===== config.mk =====
export PLATFORM = asap7
export DESIGN_NAME = mem_access_unit
export DESIGN_NICKNAME = d
export VERILOG_FILES = /design/src/rtl/mem_access_unit.sv
export SDC_FILE = /design/constraint.sdc
export NUM_CORES = 1
export LEC_CHECK = 0
export BUFFER_PORTS_ARGS = -buffer_cell BUFx2_ASAP7_75t_R
export CAP_MARGIN = 10
export CORE_MARGIN = 0.5
export CORE_UTILIZATION = 54
export CORNER = TC
export CTS_CLUSTER_SIZE = 10
export DETAILED_ROUTE_END_ITERATION = 10
export PLACE_DENSITY = 0.88
export SLEW_MARGIN = 20
export SYNTH_ARGS = -nofsm -noshare
export SYNTH_HDL_FRONTEND = slang
export SYNTH_SLANG_ARGS = --single-unit
export TNS_END_PERCENT = 50

===== constraint.sdc =====
# times in ps, capacitances in fF
create_clock -name clock -period 290 [get_ports clock]
set_input_delay 0 -clock clock [delete_from_list [all_inputs] [get_ports clock]]
set_output_delay 0 -clock clock [all_outputs]
set_load 2 [all_outputs]

===== src/rtl/mem_access_unit.sv =====
`default_nettype none
// ============================================================================
// Module      : mem_access_unit
// Description : Load/store engine with req/ack bus handshake, byte lanes,
//               read-modify-write byte stores, misalignment and bus timeout.
// Revision    : 1.0 - initial release
// ============================================================================
module mem_access_unit #(
    parameter int DATA_W  = 16,
    parameter int ADDR_W  = 16,
    parameter int TIMEOUT = 15
) (
    input  logic              clock,
    input  logic              rst,
    input  logic              start,
    input  logic              we,
    input  logic              byte_mode,
    input  logic              sext,
    input  logic [ADDR_W-1:0] addr,
    input  logic [DATA_W-1:0] wdata,
    output logic              busy,
    output logic              done,
    output logic              err,
    output logic [DATA_W-1:0] rdata,
    output logic              mem_req,
    output logic              mem_we,
    output logic [ADDR_W-1:0] mem_addr,
    output logic [DATA_W-1:0] mem_wdata,
    input  logic              mem_ack,
    input  logic [DATA_W-1:0] mem_rdata
);

    localparam int c_LANES  = DATA_W / 8;
    localparam int c_LANE_W = (c_LANES > 1) ? $clog2(c_LANES) : 1;
    localparam int c_CNT_W  = (TIMEOUT > 2) ? $clog2(TIMEOUT) : 1;
    localparam logic [c_CNT_W-1:0] c_WAIT_LAST = c_CNT_W'((TIMEOUT > 0) ? TIMEOUT - 1 : 0);

    localparam logic [1:0] c_ST_IDLE = 2'd0;
    localparam logic [1:0] c_ST_RD   = 2'd1;
    localparam logic [1:0] c_ST_WR   = 2'd2;
    localparam logic [1:0] c_ST_DONE = 2'd3;

    logic [1:0]          r_state;
    logic                r_we;
    logic                r_byte;
    logic                r_sext;
    logic [ADDR_W-1:0]   r_addr;
    logic [DATA_W-1:0]   r_wbuf;
    logic [DATA_W-1:0]   r_rdata;
    logic                r_err;
    logic [c_CNT_W-1:0]  r_wait;

    logic [c_LANE_W-1:0] w_lane;
    logic [c_LANE_W-1:0] w_in_lane;
    logic [7:0]          w_rd_byte;
    logic [DATA_W-1:0]   w_merged;
    logic [DATA_W-1:0]   w_ext;
    logic                w_timeout;

    assign w_lane    = r_addr[c_LANE_W-1:0];
    assign w_in_lane = addr[c_LANE_W-1:0];

    // Lane extraction for byte loads and lane merge for byte stores
    always_comb begin
        w_rd_byte = '0;
        w_merged  = mem_rdata;
        for (int k = 0; k < c_LANES; k++) begin
            if (w_lane == c_LANE_W'(k)) begin
                w_rd_byte          = mem_rdata[8*k +: 8];
                w_merged[8*k +: 8] = r_wbuf[7:0];
            end
        end
    end

    assign w_ext     = {{(DATA_W-8){r_sext & w_rd_byte[7]}}, w_rd_byte};
    assign w_timeout = (TIMEOUT > 0) && (r_wait == c_WAIT_LAST) && !mem_ack;

    always_ff @(posedge clock or negedge rst) begin
        if (!rst) begin
            r_state <= c_ST_IDLE;
            r_we    <= 1'b0;
            r_byte  <= 1'b0;
            r_sext  <= 1'b0;
            r_addr  <= '0;
            r_wbuf  <= '0;
            r_rdata <= '0;
            r_err   <= 1'b0;
            r_wait  <= '0;
        end else begin
            case (r_state)
                c_ST_IDLE: begin
                    if (start) begin
                        r_we   <= we;
                        r_byte <= byte_mode;
                        r_sext <= sext;
                        r_addr <= addr;
                        r_wbuf <= wdata;
                        r_wait <= '0;
                        if (!byte_mode && (w_in_lane != '0)) begin
                            r_err   <= 1'b1;
                            r_state <= c_ST_DONE;
                        end else if (!we || byte_mode) begin
                            r_state <= c_ST_RD;
                        end else begin
                            r_state <= c_ST_WR;
                        end
                    end
                end
                c_ST_RD: begin
                    if (mem_ack) begin
                        r_wait <= '0;
                        if (r_we) begin
                            r_wbuf  <= w_merged;
                            r_state <= c_ST_WR;
                        end else begin
                            r_rdata <= r_byte ? w_ext : mem_rdata;
                            r_state <= c_ST_DONE;
                        end
                    end else if (w_timeout) begin
                        r_err   <= 1'b1;
                        r_state <= c_ST_DONE;
                    end else begin
                        r_wait <= r_wait + c_CNT_W'(1);
                    end
                end
                c_ST_WR: begin
                    if (mem_ack) begin
                        r_state <= c_ST_DONE;
                    end else if (w_timeout) begin
                        r_err   <= 1'b1;
                        r_state <= c_ST_DONE;
                    end else begin
                        r_wait <= r_wait + c_CNT_W'(1);
                    end
                end
                c_ST_DONE: begin
                    r_err   <= 1'b0;
                    r_state <= c_ST_IDLE;
                end
                default: r_state <= c_ST_IDLE;
            endcase
        end
    end

    assign busy      = (r_state != c_ST_IDLE);
    assign done      = (r_state == c_ST_DONE);
    assign err       = r_err;
    assign rdata     = r_rdata;
    assign mem_req   = (r_state == c_ST_RD) || (r_state == c_ST_WR);
    assign mem_we    = (r_state == c_ST_WR);
    assign mem_addr  = r_addr >> c_LANE_W;
    assign mem_wdata = r_wbuf;

endmodule
`default_nettype wire


# Yosys cells after proc, flatten, opt, wreduce, memory -nomap -nowiden
# Index checks and enable logic that the tools add are counted.
# op_classes
n_eq_ne,12
n_reduce_logical,18
bitwise,2
n_addsub,1
muxes,26
# ops
cell,count
2-to-1 mux 16 bit,4
case mux 16 bit (2 select lines),1
2-to-1 mux 8 bit,3
2-to-1 mux 4 bit,4
"!= test 2 bit, second input constant",7
2-to-1 mux 2 bit,6
case mux 4 bit (3 select lines),1
case mux 2 bit (4 select lines),1
AND reduction 4 bit,2
AND reduction 3 bit,2
2-to-1 mux 1 bit,5
AND reduction 5 bit,1
"adder 4 x 1 -> 4 bit, second input constant",1
"== test 2 bit, second input constant",2
"== test 4 bit, second input constant",1
nonzero test 2 bit,2
logical NOT 1 bit,3
case mux 1 bit (3 select lines),1
nonzero test 3 bit,1
"== test 2 x 1 -> 1 bit, second input constant",1
logical AND 1 bit,2
logical NOT 2 bit,1
logical OR 1 bit,2
"!= test 2 x 1 -> 1 bit, second input constant",1
4 further kinds,4
# word_totals
word_cells,69
register_bits,58
in_bits,55
output_inout_bits,53

# Depth between registers and ports, before layout
# Gate-level depths: netlist of the first run.
# logic_depth
ltp_word,6
mapped_depth,6

# Worst setup path after synthesis of the first run
# No wires, ideal clock.
# synth_path
path_type,register to register
startpoint,reg r_state[0]
endpoint,reg r_wbuf[0] (netlist: mem_wdata[0])
setup_time_ps,27.9
t_arrival_ps,201.0
path_stages_with_launch,7
required_ps,262.1
setup_slack_ps,61.1
path_cell_list,DFFASRHQNx1 > BUFx6f > AND2x4 > AO31x2 > BUFx12f > NAND2x2 > AOI22x1
# synth_via
elab_chain_len,3
# synth_rtl
item,line,rtl
from (decl),43,logic [1:0] r_state;
from (signal assigned),80,r_state <= c_ST_IDLE;
from (signal assigned),101,r_state <= c_ST_DONE;
from (signal assigned),103,r_state <= c_ST_RD;
== test 2 x 1 -> 1 bit / logical NOT 2 bit (equally long branches),90,case (r_state)
!= test 2 bit (no source line) / nonzero test 2 bit (equally long branches),n/a,
AND reduction 5 bit (no source line),n/a,
to (signal assigned),97,r_wbuf <= wdata;
to (signal assigned),113,r_wbuf <= w_merged;
to (decl),48,logic [DATA_W-1:0] r_wbuf;
# Parallel ways exist; a longest one is shown, timed or not.
# A chain may end at the register's enable or synchronous reset.

# Worst setup path in the final report of the first run
# layout_path
startpoint,reg r_state[0]
endpoint,reg r_wbuf[1] (netlist: mem_wdata[1])
# Same word-level chain as after synthesis.

==> impl_metrics.ini, run 1 <==
[final_layout]
finalNetCount = 740
syn2layout_area_growth_pct = 45.8
share_of_cells_above_drive_strength_1 = 0.525
antenna-diode-count = 0
num-fill-cells = 391
utilization = 0.812

[sta]
period_share = 0.946
tightestPinTransition_ps = 193
finalHoldViolations = 0
setup_viol = 0
rsz_0062_raised_after_global_routing = no
final.setup_skew_ps = 5.52
period_minus_slack_ps = 274
setup_tns_final_ps = 0
max_clock_freq_mhz = 3650
final_max_slew_viol_count = 0
max-slew-margin-rel = 0.396

[power]
pwr-share-comb = 0.576
power_frac_clock = 0.106
share_seq_of_total_power = 0.318
total_switching_power_w = 0.000654
power.density_nw_per_um2 = 21600
switching_share = 0.411
vdd_ir_drop_max_mv = 7.04
total_leakage_power_nw = 52.2
intPower_w = 0.000936

[floorplan]
placeableCoreArea_sq_um = 90.8
die_height_microns = 10.7
fp-row-count = 35
num_io_pins = 108
effective_utilization_at_floorplan = 0.557
die_w_microns = 10.7
fp.dieArea_sq_um = 114

[synth]
yosys.area_share.xor_xnor = 0
synthAdderAreaFrac = 0
synth_area_leaders = DFFASRHQNx1_ASAP7_75t_R (43%), OA211x2_ASAP7_75t_R (6.7%), NOR2x1_ASAP7_75t_R (5.9%)
synth.cell_area_sq_um = 50.6
synth.largest_area_cell = DFFASRHQNx1_ASAP7_75t_R
synthTopCellsByCount = INVx1_ASAP7_75t_R (65), DFFASRHQNx1_ASAP7_75t_R (58), NOR2x1_ASAP7_75t_R (34)
yosys.area_share.simple = 0.149
yosys_warnings = 1
yosys.area.top_type_share = 0.435
synth_top_flop_cell = DFFASRHQNx1_ASAP7_75t_R
synth-seq-cells = 58
dominant_combinational_cell_family_by_area_after_synthesis = compound AO/OA/AOI/OAI gates
synth_cell_type_count = 34
fraction_of_registers_with_async_set_reset = 1.00
synth_sequential_area_ratio = 0.435
yosys.cell_count.top_type = INVx1_ASAP7_75t_R
syn_avg_cell_area_sq_um = 0.135
cell_count_after_synthesis = 375
synth_compound_gate_area_share = 0.287

[flow_run]
timing.max_cap.violations = 0

[setup_path]
timing.critical_path.fanout_max = 13
worstPathBufferInverterCount = 2
worstSetupStartpoint = r_state[0]
regToRegSetupSlack_ps = 16
worst_r2r_path_depth = 5
cp_data_required_time_ps = 334
rr_startpoint = r_state[0]
timing.critical_path.from_type = flip-flop
critical_path.max_stage_delay_ps = 88
cp_data_arrival_time_ps = 318
critical-path-top-delay-family = flip-flops
path_cells = INVx3 -> AO31x2 -> NAND2x2 -> AOI22x1 -> BUFx2
worstSetupEndpointType = flip-flop
cp_num_cells = 5
end_point_of_the_critical_path = mem_wdata[1]
critical_path.slowest_cell = DFFASRHQNx1_ASAP7_75t_R
worst_reg2reg_endpoint = mem_wdata[1]
critPathKind = flip-flop to flip-flop

[clock_tree]
cts_tree = done
numClockSinks = 58
postCtsResizedCells = 0
clock-root-buffer = BUFx2_ASAP7_75t_R
cts-buffers-inserted = 9
number_of_buffers_on_the_longest_clock_path = 2
ctsHtreeMaxLevel = 3
worstSkewPairLatency_ps = 62
clkTransAtPathRegs_ps = 34

[drt]
drc_errors = 0
viasPerCell = 6.03
postRouteWirelength_mm = 1.24
num_vias = 4585
first_pass_iters = 3
wl_per_cell_microns = 1.63
drtIter0Drc = 135
ant_nets = 0

[placed_design]
detailed_placer_s_ending_hpwl_microns = 743
place.gp.congestion = 0.573
placement.io_buffers = 106

[worst_hold_path]
hold_path_class = primary input to async pin

[grt]
largest_net_degree_at_the_start_of_global_routing = 59
wire_length_of_the_first_global_routing_pass_mm = 1.86
grt_pass1_vias = 4253
leftover_overflow_at_the_end_of_global_routing = 0
grt_use_total = 0.129

[outcome]
outcome = finished clean
-- layout by cell type (no fill, tap or decap), types with 2 or more instances in the layout --
cell	Yosys	layout
AOI22x1_ASAP7_75t_R	8	8
INVx3_ASAP7_75t_R	1	3
BUFx3_ASAP7_75t_R	5	10
AO21x2_ASAP7_75t_R	10	10
AOI21x1_ASAP7_75t_R	25	25
AND2x2_ASAP7_75t_R	4	4
NOR2x1_ASAP7_75t_R	34	34
OR2x2_ASAP7_75t_R	3	3
INVx1_ASAP7_75t_R	65	65
NAND2x1_ASAP7_75t_R	29	29
AO21x1_ASAP7_75t_R	28	28
OA211x2_ASAP7_75t_R	29	29
BUFx2_ASAP7_75t_R	24	277
NAND2x2_ASAP7_75t_R	2	2
AND3x1_ASAP7_75t_R	4	4
OAI21x1_ASAP7_75t_R	8	8
OR3x1_ASAP7_75t_R	3	3
TIEHIx1_ASAP7_75t_R	1	58
AO221x1_ASAP7_75t_R	4	4
DFFASRHQNx1_ASAP7_75t_R	58	58
BUFx10_ASAP7_75t_R	0	2
INVx2_ASAP7_75t_R	2	2
OA21x2_ASAP7_75t_R	11	11
AO31x2_ASAP7_75t_R	2	2
-- per-layer routing --
| metal | share of wire | track usage | wire, microns | vias up |
|---|---|---|---|---|
| M5 | 0.041 | 0.0520 | 51 | 0 |
| M1 | - | - | - | 1773 |
| M3 | 0.55 | 0.282 | 676 | 341 |
| M6 | 0 | 0 | 0 | 0 |
| M2 | 0.31 | 0.260 | 377 | 2407 |
| M4 | 0.11 | 0.0322 | 130 | 64 |
| M7 | 0 | 0 | 0 | - |
-- worst min path at each step --
stage	start	end	cells past startpoint
global placement	addr[1]	r_addr[1]	2
global route	sext	r_sext	5
detailed placement	addr[13]	r_addr[13]	2
floorplan	rst	err	0
finish	rst	rdata[3]	4
CTS	wdata[2]	mem_wdata[2]	4
-- stage by stage --
step	std cells	total power [W]	hold WS [ps]	setup slack [ps]	area [sq um]
detailed placement	581	0.00127	24.8	21.1	60.3
finish	760	0.00159	2.54	15.8	73.7
global placement	581	0.00126	24.7	27.8	60.3
global route	760	0.00165	1.20	9.73	73.7
floorplan	432	0.00115	-21.2	61.1	53.1
CTS	718	0.00155	-22.1	3.49	70.6
-- final cells by class --
class,count,area (sq um),share of cell area
multi-input combinational,211,22.0,0.299
sequential,58,22.0,0.298
tap,70,2.04,0.0277
clock buffer,13,1.31,0.0178
timing repair buffer,278,20.5,0.278
tie,59,2.58,0.0350
inverter,68,3.03,0.0411
clock inverter,3,0.233,0.00316
-- power by group through the flow --
stage / Combinational (W) / Clock [W] / Sequential [W]
2_1_floorplan: 0.000653 / 0 / 0.000492
6_report: 0.000917 / 0.000168 / 0.000505
3_5_place_dp: 0.000759 / 0 / 0.000512
5_1_grt: 0.000958 / 0.000177 / 0.000512
4_1_cts: 0.000877 / 0.000169 / 0.000504
3_3_place_gp: 0.000747 / 0 / 0.000509
-- registers in the layout, summed over array words and instances (netlist names) --
name	cells
rdata	16
r_state	2
err	1
r_sext	1
r_byte	1
r_wait	4
r_we	1
r_addr	16
mem_wdata	16
-- tightest hold or removal path, stage by stage --
cell and delay, ps:
BUFx2_ASAP7_75t_R 13, BUFx2_ASAP7_75t_R 16, BUFx2_ASAP7_75t_R 16, BUFx3_ASAP7_75t_R 63
-- cells by family (layout without fill, tap and decap cells) --
group,after synthesis,in the layout
AND/OR/NAND/NOR,83,83
other,2,59
flip-flops,58,58
buffers and inverters,104,362
AO/OA/AOI/OAI,128,128
-- what timing repair did --
item	in CTS	in global routing
hold buffers	121	39
setup buffers	0	3
endpoints found under the setup margin	0	10
hold endpoints to repair	112	82
Note: power is estimated with default switching activity, not from simulation.
==> run 2, diff against run 1 <==
--- a/config.mk
+++ b/config.mk
@@ -5,14 +5,16 @@
 export SDC_FILE = /design/constraint.sdc
 export NUM_CORES = 1
 export LEC_CHECK = 0
+export ABC_AREA = 1
 export BUFFER_PORTS_ARGS = -buffer_cell BUFx2_ASAP7_75t_R
 export CAP_MARGIN = 10
 export CORE_MARGIN = 0.5
-export CORE_UTILIZATION = 54
+export CORE_UTILIZATION = 55
 export CORNER = TC
+export CTS_BUF_LIST = BUFx2_ASAP7_75t_R
 export CTS_CLUSTER_SIZE = 10
 export DETAILED_ROUTE_END_ITERATION = 10
-export PLACE_DENSITY = 0.88
+export PLACE_DENSITY = 0.89
 export SLEW_MARGIN = 20
 export SYNTH_ARGS = -nofsm -noshare
 export SYNTH_HDL_FRONTEND = slang
==> impl_metrics.ini, run 2 <==
[outcome]
outcome = finished clean

[synth]
synth_top_flop_cell = DFFASRHQNx1_ASAP7_75t_R
fraction_of_registers_with_async_set_reset = 1.00
synth.cell_area_sq_um = 54.6
yosys.area.top_type_share = 0.403
yosys.cell_count.top_type = NOR2x1_ASAP7_75t_R
yosys_warnings = 1
cell_count_after_synthesis = 415
synth_area_leaders = DFFASRHQNx1_ASAP7_75t_R (40%), NOR2x1_ASAP7_75t_R (11%), AOI21x1_ASAP7_75t_R (8.1%)
synth-seq-cells = 58
synth.largest_area_cell = DFFASRHQNx1_ASAP7_75t_R
synth_cell_type_count = 30
syn_avg_cell_area_sq_um = 0.132
synthTopCellsByCount = NOR2x1_ASAP7_75t_R (71), DFFASRHQNx1_ASAP7_75t_R (58), INVx1_ASAP7_75t_R (57)
synth_sequential_area_ratio = 0.403

[setup_path]
timing.critical_path.from_type = flip-flop
critical_path.max_stage_delay_ps = 66
critPathKind = flip-flop to flip-flop
cp_data_required_time_ps = 339
worstSetupEndpointType = flip-flop
critical_path.slowest_cell = DFFASRHQNx1_ASAP7_75t_R
path_cells = BUFx3 -> INVx5 -> NOR2x2 -> AND3x1 -> BUFx6f -> NOR2x2 -> AOI21x1 -> BUFx2
cp_common_cell = NOR2x2_ASAP7_75t_R
timing.critical_path.fanout_max = 17
cp_data_arrival_time_ps = 332

[power]
finalPower_w = 0.00177
total_leakage_power_nw = 55.9
power.density_nw_per_um2 = 22300
vdd_ir_drop_max_mv = 7.81

[final_layout]
mostFrequentLayoutCells = BUFx2_ASAP7_75t_R (292), NOR2x1_ASAP7_75t_R (71), DFFASRHQNx1_ASAP7_75t_R (58), TIEHIx1_ASAP7_75t_R (58), INVx1_ASAP7_75t_R (57)
leading_cell_type_in_the_layout_fill_and_taps_excluded = BUFx2_ASAP7_75t_R
syn2layout_area_growth_pct = 45.3
utilization = 0.825
antenna-diode-count = 0
share_of_cells_above_drive_strength_1 = 0.507
finalNetCount = 796

[floorplan]
fp-row-count = 36
effective_utilization_at_floorplan = 0.568
placeableCoreArea_sq_um = 96.1
fp.dieArea_sq_um = 120
die_height_microns = 11.0
num_io_pins = 108
die_w_microns = 11.0

[sta]
setup_tns_final_ps = 0
tightestPinTransition_ps = 99.2
period_minus_slack_ps = 283
minimum_hold_slack_ps = 3.60
max_clock_freq_mhz = 3540
period_share = 0.975
setup_viol = 0
finalHoldViolations = 0
max-slew-margin-rel = 0.690
rsz_0062_raised_after_global_routing = no
final.setup_skew_ps = 7.81
final_max_slew_viol_count = 0

[clock_tree]
ctsHtreeMaxLevel = 3
cts_tree = done
postCtsResizedCells = 0
clkTransAtPathRegs_ps = 39
cts-buffers-inserted = 9
worstSkewPairLatency_ps = 66
clock-root-buffer = BUFx2_ASAP7_75t_R
number_of_buffers_on_the_longest_clock_path = 2
numClockSinks = 58

[flow_run]
timing.max_cap.violations = 0

[drt]
num_vias = 4845
viasPerCell = 5.92
first_pass_iters = 4
drc_errors = 0
ant_nets = 0
drtIter0Drc = 82
wl_per_cell_microns = 1.70
postRouteWirelength_mm = 1.39

[grt]
grt_use_total = 0.129
largest_net_degree_at_the_start_of_global_routing = 59
wire_length_of_the_first_global_routing_pass_mm = 2.00
leftover_overflow_at_the_end_of_global_routing = 0
grt_pass1_vias = 4484

[placed_design]
placement.io_buffers = 106
detailed_placer_s_ending_hpwl_microns = 758
place.gp.congestion = 0.537

[worst_hold_path]
hold_path_class = primary input to flip-flop
==> run 2: power by group <==
part	switching, W	internal (W)	leakage (nW)
combinational	0.000615	0.000509	44.2
sequential	0.0000887	0.000406	10.3
clock	0.000107	0.0000445	1.37
==> run 2: cell families (layout without fill, tap and decap cells) <==
kind of cell    count (synthesis)  in the layout  synth area share
compound gates                104            104             0.198
xor+xnor                        2              2           0.00588
buf+inv                       109            383             0.135
flops                          58             58             0.403
other cells                     2             59           0.00160
simple gates                  140            140             0.256
==> run 2: area by class of cell <==
type                    instances  area, sq um
well taps                      72         2.10
clock inverters                 7        0.846
repair buffers                297         22.5
multi-input cells             246         25.1
inverters                      70         3.46
fillers                       360         16.8
flip-flops and latches         58         22.0
clock buffers                   9        0.656
tie cells                      59         2.58
==> run 2: worst paths after layout <==
kind / start / end / slack (ps) / depth (start not counted)
setup reg to reg: r_state[1] / rdata[4] / 7 / 8
min in group asynchronous: rst / rdata[3] / 15 / 7
max in group asynchronous: rst / rdata[9] / 188 / 9
hold reg to reg: err / err / 58 / 1
setup / recovery: r_state[1] / rdata[4] / 7 / 8
hold / removal: mem_rdata[0] / rdata[0] / 4 / 6
==> run 2: metal layers <==
metal	GRT usage	wire, microns
M7	0	0
M4	0.0413	135
M6	0	0
M2	0.255	422
M5	0.0338	37
M3	0.294	796
==> run 2: stage by stage <==
stage	instance area, sq um	cells	setup WS, ps
floorplan	57.1	472	48.4
global placement	64.3	623	34.6
detailed placement	64.3	623	28.1
CTS	75.2	768	12.9
global route	79.3	818	2.99
finish	79.3	818	7.22
==> run 2: what timing repair did <==
| item | CTS | global route |
|---|---|---|
| hold buffers | 129 | 48 |
| setup buffers | 0 | 0 |
| hold endpoints to repair | 113 | 66 |
==> run 2: critical path: cells and delay by family (launching register included) <==
kind	cells	cell delay, ps
buffers and inverters	4	98
AND/OR/NAND/NOR	3	81
flip-flops	1	66
AO/OA/AOI/OAI	1	14
==> run 3, diff against run 2 <==
--- a/config.mk
+++ b/config.mk
@@ -14,7 +14,7 @@
 export CTS_BUF_LIST = BUFx2_ASAP7_75t_R
 export CTS_CLUSTER_SIZE = 10
 export DETAILED_ROUTE_END_ITERATION = 10
-export PLACE_DENSITY = 0.89
+export PLACE_DENSITY = 0.81
 export SLEW_MARGIN = 20
 export SYNTH_ARGS = -nofsm -noshare
 export SYNTH_HDL_FRONTEND = slang
==> impl_metrics.ini, run 3 (synthesis results as in run 2) <==
[outcome]
outcome = finished clean

[floorplan]
num_io_pins = 108
fp-row-count = 36
die_height_microns = 11.0
placeableCoreArea_sq_um = 96.1
die_w_microns = 11.0
fp.dieArea_sq_um = 120
effective_utilization_at_floorplan = 0.568

[sta]
rsz_0062_raised_after_global_routing = no
period_minus_slack_ps = 276
max_clock_freq_mhz = 3620
setup_tns_final_ps = 0
period_share = 0.953
tightestPinTransition_ps = 94.7
max-slew-margin-rel = 0.704
final.setup_skew_ps = 5.24
final_setup_slack_of_the_worst_path_ps = 13.5
setup_viol = 0
minimum_hold_slack_ps = 2.90
finalHoldViolations = 0
final_max_slew_viol_count = 0

[setup_path]
end_point_of_the_critical_path = rdata[7]
cp_data_required_time_ps = 337
timing.critical_path.fanout_max = 14
timing.critical_path.from_type = flip-flop
critPathKind = flip-flop to flip-flop
rr_startpoint = r_state[1]
cp_data_arrival_time_ps = 324
worst_reg2reg_endpoint = rdata[7]
regToRegSetupSlack_ps = 14
worst_r2r_path_depth = 8
worstSetupEndpointType = flip-flop
worstSetupStartpoint = r_state[1]

[final_layout]
share_of_cells_above_drive_strength_1 = 0.494
mostFrequentLayoutCells = BUFx2_ASAP7_75t_R (273), NOR2x1_ASAP7_75t_R (71), DFFASRHQNx1_ASAP7_75t_R (58), TIEHIx1_ASAP7_75t_R (58), INVx1_ASAP7_75t_R (57)
area_of_all_sequential_standard_cells_sq_um = 22.0
area_of_the_multi_input_gates_sq_um = 25.1
postLayoutCellArea_sq_um = 77.5
syn2layout_area_growth_pct = 42.0
num-fill-cells = 423
post_layout_nonfiller_instances = 799
antenna-diode-count = 0
leading_cell_type_in_the_layout_fill_and_taps_excluded = BUFx2_ASAP7_75t_R
finalNetCount = 777

[placed_design]
area_after_detailed_placement_sq_um = 64.7
pre_cts_ws_ps = 14.4
detailed_placer_s_ending_hpwl_microns = 769
placement.io_buffers = 106
place.gp.congestion = 0.544
numPlacedInstances = 623

[drt]
num_vias = 4625
drtIter0Drc = 74
wl_per_cell_microns = 1.57
viasPerCell = 5.79
drc_errors = 0
first_pass_iters = 2
ant_nets = 0
postRouteWirelength_mm = 1.26

[grt]
wire_length_of_the_first_global_routing_pass_mm = 1.96
leftover_overflow_at_the_end_of_global_routing = 0
grt_use_total = 0.125
largest_net_degree_at_the_start_of_global_routing = 39
grt_pass1_vias = 4427

[clock_tree]
number_of_buffers_on_the_longest_clock_path = 2
clkTransAtPathRegs_ps = 34
cts_tree = done
cts-buffers-inserted = 9
numClockSinks = 58
postCtsResizedCells = 0
clock-root-buffer = BUFx2_ASAP7_75t_R
ctsHtreeMaxLevel = 3
worstSkewPairLatency_ps = 62

[power]
power.density_nw_per_um2 = 22300
total_leakage_power_nw = 54.2
vdd_ir_drop_max_mv = 8.57

[worst_hold_path]
hold_path_class = primary input to async pin

[flow_run]
timing.max_cap.violations = 0
==> run 3: critical path, cell delays in order (launching register included) <==
cell and delay, ps:
DFFASRHQNx1_ASAP7_75t_R 59, BUFx3_ASAP7_75t_R 34, INVx5_ASAP7_75t_R 13, NOR2x2_ASAP7_75t_R 19
AND3x1_ASAP7_75t_R 34, BUFx3_ASAP7_75t_R 46, NOR2x2_ASAP7_75t_R 18, AOI21x1_ASAP7_75t_R 14
BUFx2_ASAP7_75t_R 20
==> run 3: what timing repair did <==
action,in CTS,in global routing
setup buffers,0,3
setup endpoints to repair,0,2
hold endpoints to repair,94,18
hold buffers,130,27
==> run 3: final cells by class <==
| class | count | area share |
|---|---|---|
| clock inverters | 6 | 0.00527 |
| well taps | 72 | 0.0271 |
| clock buffers | 10 | 0.00941 |
| inverters | 70 | 0.0446 |
| multi-input cells | 246 | 0.324 |
| repair buffers | 278 | 0.273 |
| tie cells | 59 | 0.0333 |
| flip-flops and latches | 58 | 0.284 |
==> run 3: per-layer routing <==
| metal | up-vias | track usage | wire, microns |
|---|---|---|---|
| M6 | 0 | 0 | 0 |
| M4 | 62 | 0.0346 | 118 |
| M1 | 1804 | - | - |
| M5 | 0 | 0.0365 | 36 |
| M7 | - | 0 | 0 |
| M3 | 303 | 0.281 | 717 |
| M2 | 2456 | 0.256 | 384 |
==> run 3: how the worst min path moves through the flow <==
stage	from	endpoint	slack (ps)	cells after the start
2_1_floorplan	rst	err	-21	0
3_3_place_gp	addr[1]	r_addr[1]	24	2
3_5_place_dp	rst	mem_wdata[13]	15	1
4_1_cts	mem_rdata[10]	rdata[2]	-25	4
5_1_grt	addr[2]	r_addr[2]	0.3	5
6_report	rst	mem_wdata[13]	3	5
==> run 3: power breakdown <==
| group | total [W] | internal [W] | switching [W] |
|---|---|---|---|
| Combinational | 0.00111 | 0.000501 | 0.000613 |
| Clock | 0.000133 | 0.0000413 | 0.0000920 |
| Sequential | 0.000480 | 0.000406 | 0.0000735 |
==> run 3: metrics by stage <==
step                utilization  total power [W]
global placement          0.667          0.00143
finish                    0.807          0.00173
floorplan                     -          0.00131
CTS                       0.784          0.00169
global route              0.807          0.00179
detailed placement        0.673          0.00145
